<file path="config.mk">
export PLATFORM = ihp-sg13g2
export DESIGN_NAME = register_file_scb
export DESIGN_NICKNAME = d
export VERILOG_FILES = /design/src/rtl/register_file_scb.sv
export SDC_FILE = /design/constraint.sdc
export NUM_CORES = 2
export LEC_CHECK = 0
export BUFFER_PORTS_ARGS = -buffer_cell sg13g2_buf_4
export CAP_MARGIN = 20
export CORE_ASPECT_RATIO = 0.7
export CORE_MARGIN = 20
export CORE_UTILIZATION = 45
export CTS_BUF_LIST = sg13g2_buf_2 sg13g2_buf_4 sg13g2_buf_8
export CTS_CLUSTER_SIZE = 7
export DETAILED_ROUTE_END_ITERATION = 16
export PLACE_DENSITY = 0.69
export SETUP_SLACK_MARGIN = 0.5
export SLEW_MARGIN = 40
export SYNTH_ARGS = -nofsm -noshare
export SYNTH_HDL_FRONTEND = slang
export SYNTH_SLANG_ARGS = --single-unit
export TNS_END_PERCENT = 50
</file>
<file path="constraint.sdc">
create_clock -name CLK -period 4.1 [get_ports CLK]
set_clock_uncertainty 0.05 [all_clocks]
set_input_delay 0.615 -clock CLK [delete_from_list [all_inputs] [get_ports CLK]]
set_output_delay 0.615 -clock CLK [all_outputs]
set_load 0.005 [all_outputs]
</file>
<file path="src/rtl/register_file_scb.sv">
// register_file_scb
// Parametrised register file with two write ports, a per-register busy
// scoreboard and PC auto-increment. The last register is the PC.
// Optional macro REGFILE_BYPASS_EN forwards same-cycle write data (and the
// resulting busy state) to the read ports.
module register_file_scb #(
    parameter int DATA_W    = 32,
    parameter int ADDR_W    = 4,
    parameter int PC_RD_OFS = 8,
    parameter int PC_STEP   = 4
) (
    input  logic              CLK,
    input  logic              CLR,
    input  logic              wrEnA,
    input  logic [ADDR_W-1:0] wrAddrA,
    input  logic [DATA_W-1:0] wrDataA,
    input  logic              wrEnB,
    input  logic [ADDR_W-1:0] wrAddrB,
    input  logic [DATA_W-1:0] wrDataB,
    input  logic              rsvEn,
    input  logic [ADDR_W-1:0] rsvAddr,
    input  logic              pcIncEn,
    input  logic [ADDR_W-1:0] addressA,
    input  logic [ADDR_W-1:0] addressB,
    output logic [DATA_W-1:0] outA,
    output logic [DATA_W-1:0] outB,
    output logic              busyA,
    output logic              busyB
);

    localparam int                NREGS   = 2 ** ADDR_W;
    localparam logic [ADDR_W-1:0] PC_IDX  = ADDR_W'(NREGS - 1);
    localparam logic [DATA_W-1:0] PC_MASK = ~DATA_W'(3);
    localparam logic [DATA_W-1:0] RD_OFS  = DATA_W'(PC_RD_OFS);
    localparam logic [DATA_W-1:0] STEP    = DATA_W'(PC_STEP);

    logic [DATA_W-1:0] regs     [NREGS];
    logic [DATA_W-1:0] regsNext [NREGS];
    logic [NREGS-1:0]  busy;
    logic [NREGS-1:0]  busyNext;
    logic [NREGS-1:0]  hitA;
    logic [NREGS-1:0]  hitB;
    logic [NREGS-1:0]  hitR;

    // Enables are qualified with CLR so nothing is forwarded while clearing.
    logic wrA;
    logic wrB;
    logic rsv;
    assign wrA = wrEnA & CLR;
    assign wrB = wrEnB & CLR;
    assign rsv = rsvEn & CLR;

    // One-hot decode of write and reserve targets.
    always_comb begin
        hitA = '0;
        hitB = '0;
        hitR = '0;
        for (int i = 0; i < NREGS; i++) begin
            hitA[i] = wrA && (wrAddrA == ADDR_W'(i));
            hitB[i] = wrB && (wrAddrB == ADDR_W'(i));
            hitR[i] = rsv && (rsvAddr == ADDR_W'(i));
        end
    end

    // Next register contents: port A beats port B; a PC write beats increment.
    always_comb begin
        for (int i = 0; i < NREGS; i++) begin
            regsNext[i] = regs[i];
            if (hitA[i]) begin
                regsNext[i] = wrDataA;
            end else if (hitB[i]) begin
                regsNext[i] = wrDataB;
            end
        end
        if (hitA[PC_IDX] || hitB[PC_IDX]) begin
            regsNext[PC_IDX] = regsNext[PC_IDX] & PC_MASK;
        end else if (pcIncEn) begin
            regsNext[PC_IDX] = regs[PC_IDX] + STEP;
        end
    end

    // Next busy bits: a reserve overrides a same-cycle write clear.
    always_comb begin
        busyNext = busy;
        for (int i = 0; i < NREGS; i++) begin
            if (hitR[i]) begin
                busyNext[i] = 1'b1;
            end else if (hitA[i] || hitB[i]) begin
                busyNext[i] = 1'b0;
            end
        end
    end

    // State registers with asynchronous clear.
    always_ff @(posedge CLK or negedge CLR) begin
        if (!CLR) begin
            for (int i = 0; i < NREGS; i++) begin
                regs[i] <= '0;
            end
            busy <= '0;
        end else begin
            for (int i = 0; i < NREGS; i++) begin
                regs[i] <= regsNext[i];
            end
            busy <= busyNext;
        end
    end

    // Read port A: stored (or forwarded) data, PC offset applied.
    always_comb begin
        outA  = regs[addressA];
        busyA = busy[addressA];
`ifdef REGFILE_BYPASS_EN
        if (hitA[addressA]) begin
            outA = wrDataA;
        end else if (hitB[addressA]) begin
            outA = wrDataB;
        end
        if (hitA[addressA] || hitB[addressA]) begin
            busyA = hitR[addressA];
        end
`endif
        if (addressA == PC_IDX) begin
            outA = (outA & PC_MASK) + RD_OFS;
        end
    end

    // Read port B: same rules as port A.
    always_comb begin
        outB  = regs[addressB];
        busyB = busy[addressB];
`ifdef REGFILE_BYPASS_EN
        if (hitA[addressB]) begin
            outB = wrDataA;
        end else if (hitB[addressB]) begin
            outB = wrDataB;
        end
        if (hitA[addressB] || hitB[addressB]) begin
            busyB = hitR[addressB];
        end
`endif
        if (addressB == PC_IDX) begin
            outB = (outB & PC_MASK) + RD_OFS;
        end
    end

endmodule

</file>
<file path="ihp-sg13g2_excerpts/config.mk">
# From ihp-sg13g2/config.mk (excerpt)
# The design's config.mk overrides what is set with ?=.
export DONT_USE_CELLS += \
sg13g2_lgcp_1 \
sg13g2_sighold \
sg13g2_slgcp_1 \
sg13g2_dfrbp_2
export MIN_ROUTING_LAYER    ?= Metal2
export MAX_ROUTING_LAYER    ?= Metal5
</file>
<file path="ihp-sg13g2_excerpts/tech.lef">
# From ihp-sg13g2/lef/sg13g2_tech.lef (excerpt)
LAYER Metal1
  TYPE ROUTING ;
  DIRECTION HORIZONTAL ;
  PITCH 0.42 ;
  WIDTH 0.16 ;
END Metal1
LAYER Metal2
  TYPE ROUTING ;
  DIRECTION VERTICAL ;
  PITCH 0.48 ;
  WIDTH 0.20 ;
END Metal2
LAYER Metal3
  TYPE ROUTING ;
  DIRECTION HORIZONTAL ;
  PITCH 0.42 ;
  WIDTH 0.20 ;
END Metal3
LAYER Metal4
  TYPE ROUTING ;
  DIRECTION VERTICAL ;
  PITCH 0.48 ;
  WIDTH 0.20 ;
END Metal4
LAYER Metal5
  TYPE ROUTING ;
  DIRECTION HORIZONTAL ;
  PITCH 0.42 ;
  WIDTH 0.20 ;
END Metal5
# From ihp-sg13g2/lef/sg13g2_stdcell.lef (excerpt)
SITE CoreSite
  CLASS CORE ;
  SIZE 0.48 BY 3.78 ;
END CoreSite
</file>
<file path="ihp-sg13g2_excerpts/setRC.tcl">
# From ihp-sg13g2/setRC.tcl (excerpt)
# Resistance in kohm and capacitance in pF, per um of wire. Final timing uses extracted values instead.
set_layer_rc -layer Metal2 -resistance 2.53519E-03 -capacitance 1.69121E-04
set_layer_rc -layer Metal3 -resistance 1.54329E-03 -capacitance 1.82832E-04
set_layer_rc -layer Metal4 -resistance 6.31424E-04 -capacitance 1.66454E-04
set_layer_rc -layer Metal5 -resistance 6.84051E-04 -capacitance 8.57431E-05
set_wire_rc -signal -resistance 2.07259E-03 -capacitance 1.73072E-04
set_wire_rc -clock -resistance 2.48603E-03 -capacitance 1.44812E-04
</file>
<file path="ihp-sg13g2_excerpts/cells.lib">
/* An excerpt, not the whole library; the values are those that the flow read. Cells: for some kinds
   of gate, the type with the most instances after synthesis. It also covers part of the worst setup
   path after synthesis. Some of that path's arcs have their delay table, in full. Of an arc's
   conditions, only those that set its delay on the path are kept. Everything else is left out. */
/* ihp-sg13g2/lib/sg13g2_stdcell_typ_1p20V_25C.lib */
library (sg13g2_stdcell_typ_1p20V_25C) {
  delay_model : table_lookup;
  capacitive_load_unit (1,pf);
  leakage_power_unit : "1pW";
  time_unit : "1ns";
  voltage_unit : "1V";
  nom_temperature : 25;
  nom_voltage : 1.2;
  operating_conditions (sg13g2_stdcell_typ_1p20V_25C) {
    process : 1;
    temperature : 25;
    voltage : 1.2;
  }
  lu_table_template (TIMING_DELAY_7x7ds1) {
    variable_1 : input_net_transition;
    variable_2 : total_output_net_capacitance;
  }
  cell (sg13g2_a21oi_1) {
    area : 9.072;
    cell_leakage_power : 114.477;
    pin (Y) {
      direction : "output";
      function : "!((A1*A2)+B1)";
      max_capacitance : 0.3;
    }
    pin (A1) {
      direction : "input";
      capacitance : 0.00301392;
    }
    pin (A2) {
      direction : "input";
      capacitance : 0.00304949;
    }
    pin (B1) {
      direction : "input";
      capacitance : 0.00287829;
    }
  }
  cell (sg13g2_buf_4) {
    area : 14.5152;
    pin (X) {
      direction : "output";
      function : "A";
      max_capacitance : 1.2;
      timing () {
        related_pin : "A";
        timing_sense : positive_unate;
        timing_type : combinational;
        cell_rise (TIMING_DELAY_7x7ds1) {
          index_1 ("0.0186, 0.0966, 0.174, 0.3294, 0.6408, 1.263, 2.5074");
          index_2 ("0.001, 0.0936, 0.156, 0.2592, 0.432, 0.72, 1.2");
          values ( \
            "0.0708627, 0.146472, 0.190494, 0.262318, 0.382614, 0.582578, 0.915767", \
            "0.112562, 0.189354, 0.233147, 0.305124, 0.425221, 0.625319, 0.958699", \
            "0.142069, 0.221334, 0.264958, 0.336668, 0.456993, 0.657009, 0.989728", \
            "0.186016, 0.270647, 0.313167, 0.384914, 0.504516, 0.704125, 1.03711", \
            "0.250398, 0.343617, 0.387176, 0.458528, 0.576566, 0.774763, 1.10751", \
            "0.343592, 0.452729, 0.497676, 0.567669, 0.685707, 0.882699, 1.21466", \
            "0.476174, 0.609273, 0.659483, 0.731131, 0.84833, 1.04444, 1.3752" \
          );
        }
      }
    }
    pin (A) {
      direction : "input";
      capacitance : 0.00370215;
    }
  }
  cell (sg13g2_mux4_1) {
    area : 38.1024;
    pin (X) {
      direction : "output";
      function : "(A0*(!S0*!S1))+(A1*(S0*!S1))+(A2*(!S0*S1))+(A3*(S0*S1))";
      max_capacitance : 0.3;
      timing () {
        related_pin : "S0";
        timing_sense : negative_unate;
        timing_type : combinational;
        when : "(A2 * !A3 * S1)";
        cell_fall (TIMING_DELAY_7x7ds1) {
          index_1 ("0.0186, 0.0966, 0.174, 0.3294, 0.6408, 1.263, 2.5074");
          index_2 ("0.001, 0.0234, 0.039, 0.0648, 0.108, 0.18, 0.3");
          values ( \
            "0.194835, 0.275779, 0.316005, 0.376246, 0.473544, 0.633285, 0.898353", \
            "0.234428, 0.315231, 0.355565, 0.416041, 0.513167, 0.672991, 0.938279", \
            "0.259685, 0.3404, 0.380296, 0.440952, 0.538142, 0.697789, 0.963171", \
            "0.296848, 0.377372, 0.417106, 0.477745, 0.574825, 0.734406, 0.999884", \
            "0.352369, 0.433161, 0.472763, 0.533236, 0.630368, 0.789764, 1.05485", \
            "0.432988, 0.514317, 0.554269, 0.61458, 0.711835, 0.871289, 1.13639", \
            "0.545097, 0.628162, 0.66899, 0.729649, 0.827378, 0.987331, 1.25271" \
          );
        }
      }
    }
    pin (A0) {
      direction : "input";
      capacitance : 0.0027824;
    }
    pin (A1) {
      direction : "input";
      capacitance : 0.00275974;
    }
    pin (A2) {
      direction : "input";
      capacitance : 0.00278105;
    }
    pin (A3) {
      direction : "input";
      capacitance : 0.00284281;
    }
    pin (S0) {
      direction : "input";
      capacitance : 0.00824878;
    }
    pin (S1) {
      direction : "input";
      capacitance : 0.00501805;
    }
  }
  cell (sg13g2_nand2_1) {
    area : 7.2576;
    cell_leakage_power : 81.2456;
    pin (Y) {
      direction : "output";
      function : "!(A*B)";
      max_capacitance : 0.3;
    }
    pin (A) {
      direction : "input";
      capacitance : 0.00288593;
    }
    pin (B) {
      direction : "input";
      capacitance : 0.00297812;
    }
  }
  cell (sg13g2_o21ai_1) {
    area : 9.072;
    cell_leakage_power : 126.64;
    pin (Y) {
      direction : "output";
      function : "!((A1+A2)*B1)";
      max_capacitance : 0.3;
    }
    pin (A1) {
      direction : "input";
      capacitance : 0.00337155;
    }
    pin (A2) {
      direction : "input";
      capacitance : 0.0033406;
    }
    pin (B1) {
      direction : "input";
      capacitance : 0.00320963;
    }
  }
}
</file>
======== Yosys cells after proc, flatten, opt, wreduce, memory -nomap -nowiden ========
Cells that the tools add are included.
storage, ports and cells
  latch bits .............................. 0
  flip-flop bits (word level) ............. 528
  output and inout port bits .............. 66
  ROM bits ................................ 0
  input bits .............................. 90
  memories ................................ 0
  bits in writable memories ............... 0
operators by class
  reductions and logical operators ........ 99
  eq/ne operators ......................... 47
  muxes and demuxes ....................... 78
  shift-type cells ........................ 0
  add/sub/neg operators ................... 3
  order comparisons ....................... 4
  bitwise logic cells ..................... 5
  div/mod/pow operators ................... 0
  multipliers ............................. 0
operator list
  operator                 number
  $mux W32                 40
  $bmux W32 S4             2
  $eq A4 B4 Y1 const B     26
  $add A32 B4 Y32 const B  2
  $reduce_bool A2 Y1       31
  $eq A4 B3 Y1 const B     12
  $logic_and A1 B1 Y1      48
  $mux W1                  34
  $add A32 B3 Y32 const B  1
  $eq A4 B2 Y1 const B     6
  $logic_or A1 B1 Y1       16
  $eq A4 B1 Y1 const B     3
  $logic_not A4 Y1         3
  $ge A5 B5 Y1 const B     2
  $lt A4 B5 Y1 const B     2
  $not A4 Y5               2
  $bmux W1 S4              2
  $reduce_bool A4 Y1       1
  $and A1 B1 Y1            3

======== Logic depth before layout (Yosys ltp) ========
  depth after elaboration ................. 6
  depth in mapped cells ................... 13
  gate-level depth less buffers ........... 8

======== Worst setup path before layout ========
No wires, ideal clock.
  path kind ............................... input to output
  from .................................... input addressA[2]
  to ...................................... output outA[3]
  slack ................................... 1.374 ns
  buffers on the path ..................... 9
  arrival time ............................ 2.061 ns
  stages on the path ...................... 11
  path through ............................ buf_16 buf_16 buf_8 buf_16 buf_8 buf_8 buf_4 buf_4 buf_2 mux4_1 mux4_1
on the way
  longest elaborated chain between the ends .. 6
  elaborated cells on any way between the ends .. 7
RTL lines
  element                                      line  source
  start, declared                              23    input logic [ADDR_W-1:0] addressA,
  $not A4 Y5 (implied by the code)             111   outA = regs[addressA];
  $bmux W32 S4                                 111
  $mux W32 (implied by the code) (2 in a row)  111
  $add A32 B4 Y32                              124   outA = (outA & PC_MASK) + RD_OFS;
  $mux W32 (*)                                 123   if (addressA == PC_IDX) begin
  end, declared                                25    output logic [DATA_W-1:0] outA,
Every way passes the cells marked *; elsewhere a longest branch is shown, timed or not. The select of a mux whose other input is x is not followed.

======== Worst setup path after layout ========
  from .................................... input addressB[1]
  to ...................................... output outB[28]
on the way
  longest elaborated chain between the ends .. 6
  elaborated cells on any way between the ends .. 7
RTL lines
  element                                      line  source
  start, declared                              24    input logic [ADDR_W-1:0] addressB,
  $not A4 Y5 (implied by the code)             130   outB = regs[addressB];
  $bmux W32 S4                                 130
  $mux W32 (implied by the code) (2 in a row)  130
  $add A32 B4 Y32                              143   outB = (outB & PC_MASK) + RD_OFS;
  $mux W32 (*)                                 142   if (addressB == PC_IDX) begin
  end, declared                                26    output logic [DATA_W-1:0] outB,
Marked as above.

======== The excerpt's cells in the synthesized netlist ========
cells by type
  library cell                   number  area of all instances (µm²)
  o21ai_1                        697     6,323.2
  nand2_1                        558     4,049.7
  a21oi_1                        541     4,908.0
  mux4_1                         178     6,782.2
  buf_4                          28      406.4
  types not in the excerpt (32)  2,332   44,252.5
  total                          4,334   66,722.0

======== Worst setup path after synthesis, arc by arc ========
No wires, ideal clock.
launch
  path kind ............................... input to output
  arrival at the input port ............... 0.6150 ns
arcs
  library cell  arc    edge in and out  input transition (ns)  fanout  load capacitance (pF)  cell delay (ns)  arrival at the output (ns)
  buf_16        A->X   rise->rise       0.0000                 10      0.0944                 0.0654           0.6804
  buf_16        A->X   rise->rise       0.0364                 10      0.0835                 0.0810           0.7614
  buf_8         A->X   rise->rise       0.0352                 10      0.0538                 0.0847           0.8461
  buf_16        A->X   rise->rise       0.0406                 10      0.0570                 0.0777           0.9238
  buf_8         A->X   rise->rise       0.0290                 10      0.0582                 0.0833           1.0071
  buf_8         A->X   rise->rise       0.0424                 10      0.0545                 0.0884           1.0956
  buf_4         A->X   rise->rise       0.0411                 10      0.0734                 0.1423           1.2379
  buf_4         A->X   rise->rise       0.0881                 10      0.0842                 0.1769           1.4148
  buf_2         A->X   rise->rise       0.0988                 10      0.0672                 0.1941           1.6089
  mux4_1        S0->X  rise->fall       0.1456                 1       0.0028                 0.2569           1.8658
  mux4_1        A3->X  fall->fall       0.0414                 1       0.0050                 0.1950           2.0609
end of the path
  arrival time ............................ 2.0609 ns
  required time ........................... 3.4350 ns
  slack ................................... 1.3741 ns

==> results.md <==
- Worst-Skew Late Latency: 380 ps
- GR Overflow Total: 0
- Vias: 34800
- IO Pins: 156
- Max-slew violation count: 0
- HP Class: flop to flop
- Hold EP: busy[13]
- Die ar.: 0.181 mm2
- Number of H-tree levels: 4
- Total GRT Usage: 13.0%
- Number of buffers created by CTS: 93
- Startpoint Class: input pin
- Finished Layout Cells: 4779
- Routed WL: 190000 um
- Synth warn: 1
- Fillers: 8456
- Metal4 Wirelength: 10800 um
- Setup Crit Path Kind: input pin to primary output
- Tap cells: 0
- LEAKAGE: 5.02 uW
- Final Hold Viols: 0
- Worst Hold Depth: 2
- Critical R2R Capture: regs[30]
- Synth Cell Area: 0.0667 mm2
- Hpwl dp: 150000 um
- Chip Height: 362 um
- Clk sinks: 526
- Core area: 0.146 mm2
- Post-synthesis cell count: 4334
- Tot Pwr: 16000 uW
- Storage cell area: 0.0258 mm2
- # diodes: 0
- CTS tree: built
- Rel. slew slack: 64.1%
- Largest net degree at the start of global routing: 17
- R2r startpoint: regs[2]
- Most common cell in the netlist: o21ai_1
- # rows: 84
- Global-route wire length before repair: 271000 um
- Status: complete, but fails checks
- Final ANT Viol Nets: 0
- Crit. End Element: primary output
- Die X-Extent: 500 um
- Number of global-route vias before repair: 33700
- DR WL/cell: 39.7 um
- Clock-pin slew on the worst setup and hold paths: 30 ps
- Initial DRC count: 2222
- Setup TNS: 0 ps
- DRC violations left: 0
- Largest cells by area after synthesis: dfrbpq_1, mux4_1, o21ai_1
- Max-Cap Viols: 0
- Power density over the cells: 222 mW/mm2
- Drt first pass iters: 5
- Worst Max-Slew Pin Slew: 899 ps
- Peak supply drop: 11.8 mV
- Final core utilization: 49.2%
- Metal2 Wirelength: 82800 um
- PortBufs: 155
- Hold Crit Start: busy[13]
- Initial antenna violation count: 0
- Syn_nets: 4424
- Sequential element share of the synthesized area: 38.6%
- Synth cell count leaders: o21ai_1, nand2_1, a21oi_1
- Fraction of layout cells with a size suffix above 1: 8.43%
- Post-Place Worst Slack: 91.8 ps
- Placer Congestion: 0.534
- Most used DFF post-synth: dfrbpq_1
- Pins over their fanout limit: 1
- Max Fclk: 277 MHz
- Multi-input logic area: 0.0352 mm2
- Failing checks: max-fanout violations
- Clock Path Buffers: 3
- Min Tclk post-route: 3610 ps
- Final setup fails: 0
- R2r setup slk: 1680 ps
- Root buffer selected by CTS: buf_8
- Final #Nets: 4865
- Crit share post-route: 88.0%
- Cells after DPL: 4634
- Arr. time, crit path: 2940 ps
- Setup slack after layout: 490 ps
- Initial Utilization: 45.7%
- Synth unique cells: 37
- WP data required: 3430 ps
- Vias per Instance: 7.28
- Top-area cell type share of the netlist area: 38.6%
- Worst Path Max Fanout: 8
- Unrepaired setup endpoints after global routing: yes
- Reg2Reg Depth: 8
- Metal3 Wirelength: 95100 um
- Average cell area after synthesis: 15.4 um2
- Area Growth Syn to Fin: 7.71%
- Area leader, netlist: dfrbpq_1
- Yosys reg bits: 526
==> placed cells by master (no fill, tap or decap), drive strengths merged <==
| cell type | count |
|---|---|
| o21ai | 697 |
| xnor2 | 28 |
| nand2 | 559 |
| and4 | 5 |
| and2 | 49 |
| a21oi | 542 |
| nor2b | 493 |
| nand2b | 161 |
| mux2 | 66 |
| nor2 | 76 |
| nand4 | 19 |
| nor4 | 21 |
| buf | 1018 |
| a22oi | 68 |
| a21o | 12 |
| a221oi | 109 |
| xor2 | 34 |
| or3 | 4 |
| or4 | 3 |
| dfrbpq | 526 |
| nand3b | 2 |
| mux4 | 178 |
| and3 | 4 |
| nor3 | 35 |
| nand3 | 30 |
| inv | 32 |
| or2 | 8 |
==> sequential cells by signal (all words and copies together) (netlist names) <==
register and cells:
regs 510, busy 16
==> critical path, stage by stage <==
cell	delay (ps)
buf_4	100
and2_2	190
buf_1	120
buf_1	80
a221oi_1	140
buf_2	120
o21ai_1	100
a21oi_2	140
nand4_1	410
buf_4	210
buf_4	100
nor4_2	110
xor2_1	300
buf_4	180
==> final cells by class <==
cell class | instances | area share [%]
inverters | 30 | 0.240
multi-input cells | 3203 | 49.0
clock buffers | 97 | 3.18
flip-flops and latches | 526 | 35.9
clock inverters | 2 | 0.0227
repair buffers | 921 | 11.7
==> power breakdown <==
part | switching (uW) | internal (uW)
sequential | 736 | 8530
clock | 1490 | 1740
combinational | 1620 | 1820
==> stage by stage <==
stage | cell area [um2] | hold WS (ps)
finish | 71900 | 252
global route | 71900 | 269
CTS | 71300 | 248
detailed placement | 68600 | 238
global placement | 68600 | 236
floorplan | 66700 | 222
==> repair_timing <==
action / CTS / global route
hold buffers: 0 / 0
gates cloned: 0 / 0
setup endpoints to repair: 39 / 36
gates resized for setup: 41 / 62
setup buffers: 25 / 21
pin swaps: 33 / 43
==> cells by family (layout without fill, tap and decap cells) <==
logic type	after synthesis	after routing	synth area share, %
flip-flops	526	526	38.6
multiplexers	244	244	12.0
XOR/XNOR	62	62	1.35
AND/OR/NAND/NOR	1469	1469	18.6
AO/OA/AOI/OAI	1428	1428	20.6
buffers and inverters	605	1050	8.91
==> metal layers <==
layer,track usage (%),vias up,part of all wire (%)
Metal1,-,16600,-
Metal2,27.8,16700,44
Metal3,23.9,1476,50
Metal4,0.527,47,5.7
Metal5,0.121,-,0.51
==> worst max path at each step <==
stage,startpoint,end,slack (ps),depth (start not counted)
after CTS,addressB[2],outB[26],490,15
after detailed placement,addressA[2],outA[21],90,11
final,addressB[1],outB[28],490,14
after floorplan,addressA[2],outA[3],1370,11
after global placement,addressA[2],outA[20],110,11
after global routing,addressB[1],outB[28],360,14
(Power assumes the default switching activity.)
